===== config.mk =====
export PLATFORM = ihp-sg13g2
export DESIGN_NAME = memory_arbiter_flat
export DESIGN_NICKNAME = d
export VERILOG_FILES = /design/src/rtl/memory_arbiter_if.sv /design/src/rtl/memory_arbiter.sv /design/src/flat_wrapper.sv
export SDC_FILE = /design/constraint.sdc
export NUM_CORES = 1
export LEC_CHECK = 0
export BUFFER_PORTS_ARGS = -buffer_cell sg13g2_buf_2
export CAP_MARGIN = 20
export CORE_MARGIN = 25
export CORE_UTILIZATION = 52
export CTS_BUF_LIST = sg13g2_buf_8
export DETAILED_ROUTE_END_ITERATION = 10
export PLACE_DENSITY_LB_ADDON = 0.2
export SLEW_MARGIN = 40
export SYNTH_ARGS = -nofsm -noshare
export SYNTH_HDL_FRONTEND = slang
export SYNTH_SLANG_ARGS = --single-unit

===== constraint.sdc =====
create_clock -name clk -period 3.1 [get_ports clk]
set_clock_uncertainty 0.05 [all_clocks]
set_input_delay 0.155 -clock clk [delete_from_list [all_inputs] [get_ports clk]]
set_output_delay 0.155 -clock clk [all_outputs]
set_load 0.02 [all_outputs]

===== src/rtl/memory_arbiter_if.sv =====
// Bus bundle between the memory arbiter, its two requesters (CPU and
// debug/loader) and main memory. The arbiter connects through the slave
// modport; the requesters and memory model sit on the master side.
interface memory_arbiter_if #(
  parameter int ADDR_W = 32,
  parameter int DATA_W = 32
);
  // CPU port
  logic              cpu_req;
  logic              cpu_we;
  logic [ADDR_W-1:0] cpu_addr;
  logic [DATA_W-1:0] cpu_wdata;
  logic [DATA_W-1:0] cpu_rdata;
  logic              cpu_ack;
  logic              cpu_stall;
  // Debug/loader port
  logic              dbg_req;
  logic              dbg_we;
  logic [ADDR_W-1:0] dbg_addr;
  logic [DATA_W-1:0] dbg_wdata;
  logic              dbg_lock;
  logic [DATA_W-1:0] dbg_rdata;
  logic              dbg_ack;
  // Main memory
  logic              mem_read;
  logic              mem_write;
  logic [ADDR_W-1:0] mem_addr;
  logic [DATA_W-1:0] mem_wdata;
  logic [DATA_W-1:0] mem_rdata;

  modport slave (
    input  cpu_req, cpu_we, cpu_addr, cpu_wdata,
    input  dbg_req, dbg_we, dbg_addr, dbg_wdata, dbg_lock,
    input  mem_rdata,
    output cpu_rdata, cpu_ack, cpu_stall,
    output dbg_rdata, dbg_ack,
    output mem_read, mem_write, mem_addr, mem_wdata
  );

  modport master (
    output cpu_req, cpu_we, cpu_addr, cpu_wdata,
    output dbg_req, dbg_we, dbg_addr, dbg_wdata, dbg_lock,
    output mem_rdata,
    input  cpu_rdata, cpu_ack, cpu_stall,
    input  dbg_rdata, dbg_ack,
    input  mem_read, mem_write, mem_addr, mem_wdata
  );
endinterface


===== src/rtl/memory_arbiter.sv =====
// Two-port memory arbiter: CPU and debug/loader ports share one main memory.
// Each grant is IDLE -> ACC_x (one memory cycle) -> RESP (ack pulse) -> IDLE.
// Ties are round-robin unless the debug port holds dbg_lock, in which case it
// gets up to MAX_LOCK consecutive grants before the CPU is served.
module memory_arbiter #(
  parameter int ADDR_W   = 32,
  parameter int DATA_W   = 32,
  parameter int MAX_LOCK = 16
) (
  input logic              clk,
  input logic              rst,
  memory_arbiter_if.slave  bus
);

  localparam int CNT_W = $clog2(MAX_LOCK + 1);
  localparam logic [CNT_W-1:0] LOCK_MAX = CNT_W'(MAX_LOCK);

  typedef enum logic [1:0] {IDLE, ACC_CPU, ACC_DBG, RESP} state_t;
  typedef enum logic {GRANT_CPU, GRANT_DBG} grant_t;

  state_t            state, state_nxt;
  grant_t            last_grant, grant_nxt;
  logic [CNT_W-1:0]  lock_cnt, lock_cnt_nxt;

  logic              acc_we;
  logic [ADDR_W-1:0] acc_addr;
  logic [DATA_W-1:0] acc_wdata;
  logic              in_acc;
  logic              start;

  // Arbitration: decide next state, next grant owner and lock counter
  always_comb begin
    state_nxt    = state;
    grant_nxt    = last_grant;
    lock_cnt_nxt = lock_cnt;
    start        = 1'b0;
    if (!bus.dbg_lock) lock_cnt_nxt = '0;
    case (state)
      IDLE: begin
        if (bus.cpu_req && bus.dbg_req) begin
          if (bus.dbg_lock && (lock_cnt < LOCK_MAX)) grant_nxt = GRANT_DBG;
          else if (bus.dbg_lock)                     grant_nxt = GRANT_CPU;
          else if (last_grant == GRANT_DBG)          grant_nxt = GRANT_CPU;
          else                                       grant_nxt = GRANT_DBG;
        end else if (bus.cpu_req) begin
          grant_nxt = GRANT_CPU;
        end else if (bus.dbg_req) begin
          grant_nxt = GRANT_DBG;
        end
        if (bus.cpu_req || bus.dbg_req) begin
          start = 1'b1;
          if (grant_nxt == GRANT_CPU) begin
            state_nxt    = ACC_CPU;
            lock_cnt_nxt = '0;
          end else begin
            state_nxt = ACC_DBG;
            if (bus.dbg_lock && (lock_cnt < LOCK_MAX))
              lock_cnt_nxt = lock_cnt + CNT_W'(1);
          end
        end
      end
      ACC_CPU, ACC_DBG: state_nxt = RESP;
      RESP:             state_nxt = IDLE;
      default:          state_nxt = IDLE;
    endcase
  end

  // State, grant owner and lock counter registers
  always_ff @(posedge clk or posedge rst) begin
    if (rst) begin
      state      <= IDLE;
      last_grant <= GRANT_DBG;
      lock_cnt   <= '0;
    end else begin
      state      <= state_nxt;
      last_grant <= grant_nxt;
      lock_cnt   <= lock_cnt_nxt;
    end
  end

  // Capture the granted request at the sampling edge so the access still
  // completes with the sampled values if the requester drops it afterwards
  always_ff @(posedge clk or posedge rst) begin
    if (rst) begin
      acc_we    <= 1'b0;
      acc_addr  <= '0;
      acc_wdata <= '0;
    end else if (start) begin
      acc_we    <= (grant_nxt == GRANT_CPU) ? bus.cpu_we    : bus.dbg_we;
      acc_addr  <= (grant_nxt == GRANT_CPU) ? bus.cpu_addr  : bus.dbg_addr;
      acc_wdata <= (grant_nxt == GRANT_CPU) ? bus.cpu_wdata : bus.dbg_wdata;
    end
  end

  // Read data capture at the end of the access cycle, per granted port
  always_ff @(posedge clk or posedge rst) begin
    if (rst) begin
      bus.cpu_rdata <= '0;
      bus.dbg_rdata <= '0;
    end else begin
      if (state == ACC_CPU && !acc_we) bus.cpu_rdata <= bus.mem_rdata;
      if (state == ACC_DBG && !acc_we) bus.dbg_rdata <= bus.mem_rdata;
    end
  end

  // Memory strobes, bus and handshake outputs decoded from state
  always_comb begin
    in_acc        = (state == ACC_CPU) || (state == ACC_DBG);
    bus.mem_read  = in_acc && !acc_we;
    bus.mem_write = in_acc && acc_we;
    bus.mem_addr  = in_acc ? acc_addr  : '0;
    bus.mem_wdata = in_acc ? acc_wdata : '0;
    bus.cpu_ack   = (state == RESP) && (last_grant == GRANT_CPU);
    bus.dbg_ack   = (state == RESP) && (last_grant == GRANT_DBG);
    bus.cpu_stall = bus.cpu_req && !bus.cpu_ack;
  end

endmodule


===== src/flat_wrapper.sv =====
// flat-port wrapper written by rule: the top's interface ports become plain ports
module memory_arbiter_flat 
#(
  parameter int ADDR_W   = 32,
  parameter int DATA_W   = 32,
  parameter int MAX_LOCK = 16
)
  (clk, rst, bus_cpu_req, bus_cpu_we, bus_cpu_addr, bus_cpu_wdata, bus_dbg_req, bus_dbg_we, bus_dbg_addr, bus_dbg_wdata, bus_dbg_lock, bus_mem_rdata, bus_cpu_rdata, bus_cpu_ack, bus_cpu_stall, bus_dbg_rdata, bus_dbg_ack, bus_mem_read, bus_mem_write, bus_mem_addr, bus_mem_wdata);
  memory_arbiter_if #(.ADDR_W(ADDR_W), .DATA_W(DATA_W)) bus_i ();
  input logic clk;
  input logic rst;
  input wire logic [$bits(bus_i.cpu_req)-1:0] bus_cpu_req;
  input wire logic [$bits(bus_i.cpu_we)-1:0] bus_cpu_we;
  input wire logic [$bits(bus_i.cpu_addr)-1:0] bus_cpu_addr;
  input wire logic [$bits(bus_i.cpu_wdata)-1:0] bus_cpu_wdata;
  input wire logic [$bits(bus_i.dbg_req)-1:0] bus_dbg_req;
  input wire logic [$bits(bus_i.dbg_we)-1:0] bus_dbg_we;
  input wire logic [$bits(bus_i.dbg_addr)-1:0] bus_dbg_addr;
  input wire logic [$bits(bus_i.dbg_wdata)-1:0] bus_dbg_wdata;
  input wire logic [$bits(bus_i.dbg_lock)-1:0] bus_dbg_lock;
  input wire logic [$bits(bus_i.mem_rdata)-1:0] bus_mem_rdata;
  output wire logic [$bits(bus_i.cpu_rdata)-1:0] bus_cpu_rdata;
  output wire logic [$bits(bus_i.cpu_ack)-1:0] bus_cpu_ack;
  output wire logic [$bits(bus_i.cpu_stall)-1:0] bus_cpu_stall;
  output wire logic [$bits(bus_i.dbg_rdata)-1:0] bus_dbg_rdata;
  output wire logic [$bits(bus_i.dbg_ack)-1:0] bus_dbg_ack;
  output wire logic [$bits(bus_i.mem_read)-1:0] bus_mem_read;
  output wire logic [$bits(bus_i.mem_write)-1:0] bus_mem_write;
  output wire logic [$bits(bus_i.mem_addr)-1:0] bus_mem_addr;
  output wire logic [$bits(bus_i.mem_wdata)-1:0] bus_mem_wdata;
  assign bus_i.cpu_req = bus_cpu_req;
  assign bus_i.cpu_we = bus_cpu_we;
  assign bus_i.cpu_addr = bus_cpu_addr;
  assign bus_i.cpu_wdata = bus_cpu_wdata;
  assign bus_i.dbg_req = bus_dbg_req;
  assign bus_i.dbg_we = bus_dbg_we;
  assign bus_i.dbg_addr = bus_dbg_addr;
  assign bus_i.dbg_wdata = bus_dbg_wdata;
  assign bus_i.dbg_lock = bus_dbg_lock;
  assign bus_i.mem_rdata = bus_mem_rdata;
  assign bus_cpu_rdata = bus_i.cpu_rdata;
  assign bus_cpu_ack = bus_i.cpu_ack;
  assign bus_cpu_stall = bus_i.cpu_stall;
  assign bus_dbg_rdata = bus_i.dbg_rdata;
  assign bus_dbg_ack = bus_i.dbg_ack;
  assign bus_mem_read = bus_i.mem_read;
  assign bus_mem_write = bus_i.mem_write;
  assign bus_mem_addr = bus_i.mem_addr;
  assign bus_mem_wdata = bus_i.mem_wdata;
  memory_arbiter #(.ADDR_W(ADDR_W), .DATA_W(DATA_W), .MAX_LOCK(MAX_LOCK)) u_core (.clk(clk), .rst(rst), .bus(bus_i));
endmodule

# Word level (Yosys, flattened, before mapping)
# Index checks and enable logic that the tools add are counted.
[classes]
addsub = 1
n_lt_le_gt_ge = 1
eq_ne = 4
mux = 23
n_bitwise = 1
reduce_logical = 15
[op_table]
columns = ["operator", "count"]
rows = [
  ["$mux 32", 4],
  ["$mux 5", 5],
  ["$mux 1", 11],
  ["$logic_and 1x1->1", 9],
  ["$pmux 2 s3", 1],
  ["$add 5x1->5 const B", 1],
  ["$lt 5x5->1 const B", 1],
  ["$eq 2x2->1 const B", 2],
  ["$mux 2", 2],
  ["$eq 2x1->1 const B", 1],
  ["$logic_not 1->1", 2],
  ["$logic_not 2->1", 1],
  ["$logic_or 1x1->1", 2],
  ["$ne 2x1->1 const B", 1],
  ["$reduce_or 2->1", 1],
  ["$not 1->1", 1],
]
[totals]
reg_bits = 137
out_inout_bits = 133

# Longest topological paths before layout
[depth]
ltp_word = 8
ltp_mapped = 8
mapped_depth_nobuf = 4

# Worst setup path before layout
# OpenSTA, ideal clock, no wires.
[synth_timing]
path_kind = "register to register"
startpoint = "register u_core.state[0]"
endpoint = "register u_core.acc_addr[0]"
arrival_time_ns = 0.888
required_time_ns = 2.929
slack_ns = 2.040
stages_incl_launch_ff = 9
n_path_buf = 4
synth_period_minus_slack_ns = 1.060
path_cell_list = "dfrbpq_1 -> buf_4 -> or2_1 -> buf_4 -> nor3_2 -> buf_4 -> buf_8 -> o21ai_1 -> nand3_1"
[synth_between]
elab_chain_cells = 3
[synth_rtl]
columns = ["item", "line_no", "text"]
rows = [
  ["from (decl)", "memory_arbiter.sv:21", "state_t state, state_nxt;"],
  ["from (signal assigned)", "memory_arbiter.sv:75", "state <= state_nxt;"],
  ["$logic_not 2->1 (*)", "memory_arbiter.sv:38", "case (state)"],
  ["$mux 1", "memory_arbiter.sv:38", ""],
  ["$mux 32", "memory_arbiter.sv:90", "acc_addr <= (grant_nxt == GRANT_CPU) ? bus.cpu_addr : bus.dbg_addr;"],
  ["to (signal assigned)", "memory_arbiter.sv:90", ""],
  ["to (decl)", "memory_arbiter.sv:26", "logic [ADDR_W-1:0] acc_addr;"],
]
# Every way passes the cells marked *; elsewhere a longest branch is shown, timed or not.
# A chain may end at the register's enable or synchronous reset.

# Worst setup path after layout
[layout_timing]
startpoint = "register u_core.state[0]"
endpoint = "output port bus_mem_addr[17]"
[layout_between]
elab_chain_cells = 3
[layout_rtl]
columns = ["item", "line_no", "text"]
rows = [
  ["$eq 2x1->1 or $eq 2x2->1 (tied branches)", "memory_arbiter.sv:108", "in_acc = (state == ACC_CPU) || (state == ACC_DBG);"],
  ["$logic_or 1x1->1 (*)", "memory_arbiter.sv:108", ""],
  ["$mux 32 (*)", "memory_arbiter.sv:111", "bus.mem_addr = in_acc ? acc_addr : '0;"],
  ["to (decl)", "flat_wrapper.sv:29", "output wire logic [$bits(bus_i.mem_addr)-1:0] bus_mem_addr;"],
]
# Marked as above.

==> flow_summary.yaml <==
sta:
  setup_viol: 0
  max_slew.worst_pin.slew_ps: 310
  maxSlewHeadroom_pct: 87.6
  timing.hold.ws_ps: 11.8
  post-route-period-util_pct: 57.6
  drv_fanout: 1
  period_minus_slack_ps: 1780
  final_hold_viol_count: 0
  fin_setup_tns_ps: 0
  worst_slack_ps: 1320
  rsz0062_at_grt: "no"
  slew_viol_final: 0
  fmax_ghz: 0.560
power:
  p_int_mw: 6.06
  powerDensity_nw_per_um2: 492
  seqPwrFrac_pct: 45.0
  p_switching_mw: 2.62
  peakVddDrop_mv: 5.58
  clkPwrFrac_pct: 20.3
  power_frac_comb_pct: 34.7
  leakage_nw: 556
  switching_share_pct: 30.2
grt:
  use_metal2_pct: 27.1
  busiest_layer: "Metal2"
  grt-ovfl-total: 0
  grt_pass1_wl_um: 52900
  antenna_found_initial: 0
  grt_use_total_pct: 10.9
  grt_pass1_vias: 7155
  use_metal4_pct: 0.154
  use_metal3_pct: 17.3
  grt_max_degree: 17
synth:
  yosys.area.top_type_share_pct: 51.6
  syn-num-nets: 948
  netlist_area_um2: 13000
  yosys.area.top_type: "dfrbpq_1"
  yosysWarnings: 1
  syn_inst: 781
  synthTopCellsByArea: "dfrbpq_1 52%, mux2_1 8.9%, nand4_1 5.4%, nor3_1 5.1%, and2_1 4.6%"
  synth-seq-area-share_pct: 51.6
  synth_seq_cells: 137
  syn_area_per_cell_um2: 16.6
  synth.distinct_cells: 27
cts:
  cts_buffer_depth: 3
  cts_sinks: 137
  tritoncts: "built"
  cts_root_buf: "buf_8"
  cts_max_level: 5
  cts_buffers: 49
  clkSlewWorstSetupHoldPaths_ps: 20
  clk_latency_ps: 290
routing:
  drc: 0
  drt_wl_total_um: 37400
  wl_metal2_um: 19600
  dr.pass1.iters: 4
  ant_nets: 0
  drt_iter0_markers: 479
  vias_per_cell: 5.81
  wl_metal4_um: 1010
  wl_metal3_um: 16800
  num_vias: 7059
  routedWlPerCell_um: 30.8
worst_setup_path:
  cp.required_ps: 2890
  cp_num_buf_inv: 4
  cp-end-kind: "primary output"
  path_class: "reg2out"
  startpoint_type: "flop"
  path_cells: "xor2_1, buf_1, buf_1, buf_1, and2_1, buf_2"
  worst-path-max-fanout: 8
  cp_slowest_cell: "dfrbpq_1"
  cpLargestDelayFamily: "buffers and inverters"
  slowest_delay_ps: 270
  crit_arrival_ps: 1580
  crit_top_cell: "buf_1"
placement:
  dp_hpwl_um: 28600
  dp_slack_ps: 1440
  gp_congestion: 0.588
  io_buffer_count: 299
floorplanning:
  die_w_um: 208
  num_io_pins: 300
  start_util_pct: 53.3
  n_tap_cell: 0
  die_h_um: 208
  rows: 41
  die_area_um2: 43300
  coreArea_um2: 24400
status:
  violations: "fanout limit"
  status: "finished with violations"
finish:
  area_growth_pct: 35.6
  final_util_pct: 72.3
  layout-drive-gt1-share_pct: 29.0
  nNetsFinal: 1375
  fillers: 1138
  diodes: 0
worst_hold_path:
  hold_class: "in2reg"
run:
  max_cap_violations: 0
worst min-delay path: stages:
cell and delay (ps):
buf_2 60, nand4_1 40, nand3_1 60
cells by family after synthesis:
family | share of synthesized area (%)
AOI/OAI and AO/OA | 4.98
xor gates and xnor gates | 0.558
buffers and inverters | 8.85
DFF | 51.6
muxes | 8.93
and+or+nand+nor | 25.1
layout by cell type, fill, tap and decap left out, types with 5 or more instances in the layout:
cell type	synthesis	routed
buf_2	27	299
buf_8	6	49
and2_1	66	66
dlygate4sd3_1	0	39
buf_1	38	116
dfrbpq_1	137	137
nand3_1	66	66
a21oi_1	5	5
nand4_1	65	65
nor3_1	73	73
nand2_1	66	66
inv_1	71	80
mux2_1	64	64
o21ai_1	65	65
state kept, by name, summed over array words and instances (netlist names):
register	flops
u_core.acc_addr	32
u_core.acc_wdata	32
u_core.bus.cpu_rdata	32
u_core.bus.dbg_rdata	32
u_core.lock_cnt	5
u_core.state	2
u_core.acc_we	1
u_core.last_grant	1
Yosys cell counts:
cell type	number
nor2b_1	2
buf_2	27
nand3_1	66
nor3_2	3
dfrbpq_1	137
and4_1	1
nor4_1	2
inv_1	71
nor2_2	1
xnor2_1	4
nand2b_1	4
nand2_1	66
nor3_1	73
buf_4	7
nor2_1	2
buf_8	6
or3_1	1
a21o_1	1
nand4_1	65
o21ai_1	65
xor2_1	1
a21oi_1	5
or2_1	1
mux2_1	64
buf_1	38
and2_1	66
and3_1	2
worst paths after layout:
path,startpoint,end,slack (ps),cells past startpoint
min,bus_dbg_addr[11],u_core.acc_addr[11],10,3
min in group asynchronous,rst,u_core.bus.dbg_rdata[25],160,2
max reg2reg,u_core.state[0],u_core.acc_wdata[21],1410,7
max,u_core.state[0],bus_mem_addr[17],1320,6
min reg2reg,u_core.acc_wdata[26],u_core.acc_wdata[26],250,2
max in group asynchronous,rst,u_core.acc_wdata[17],2040,5
what timing repair did:
item	4_1_cts	5_1_grt
endpoints found under the hold margin	28	26
gates resized for setup	0	0
setup endpoints to repair	0	0
setup buffers	0	0
hold buffers	20	19
power groups by stage:
stage | registers, mW | clock network [mW] | logic (mW)
after floorplan | 4.07 | 0 | 1.65
after global placement | 3.88 | 0 | 2.93
after detailed placement | 3.90 | 0 | 2.95
after CTS | 3.89 | 1.75 | 2.99
after global routing | 3.97 | 1.86 | 3.28
final | 3.91 | 1.76 | 3.01
metrics by stage:
| step | std cells | power (mW) | area [µm²] |
|---|---|---|---|
| after CTS | 1196 | 8.63 | 17300 |
| final | 1215 | 8.68 | 17600 |
| after global routing | 1215 | 9.11 | 17600 |
| after detailed placement | 1118 | 6.85 | 15800 |
| after global placement | 1118 | 6.81 | 15800 |
| after floorplan | 781 | 5.72 | 13000 |
final cells by class:
class,count,area [µm²],area share [%]
sequential,137,6710,38.1
multi-input combinational,495,5140,29.1
timing repair buffer,454,4190,23.8
clock buffer,49,1160,6.55
inverter,71,386,2.19
clock inverter,9,49.0,0.278
layer usage:
layer,vias to the layer above,part of all wire [%]
Metal1,3644,-
Metal3,174,45
Metal2,3241,52
Metal5,-,0
Metal4,0,2.7
(Power assumes the default switching activity.)
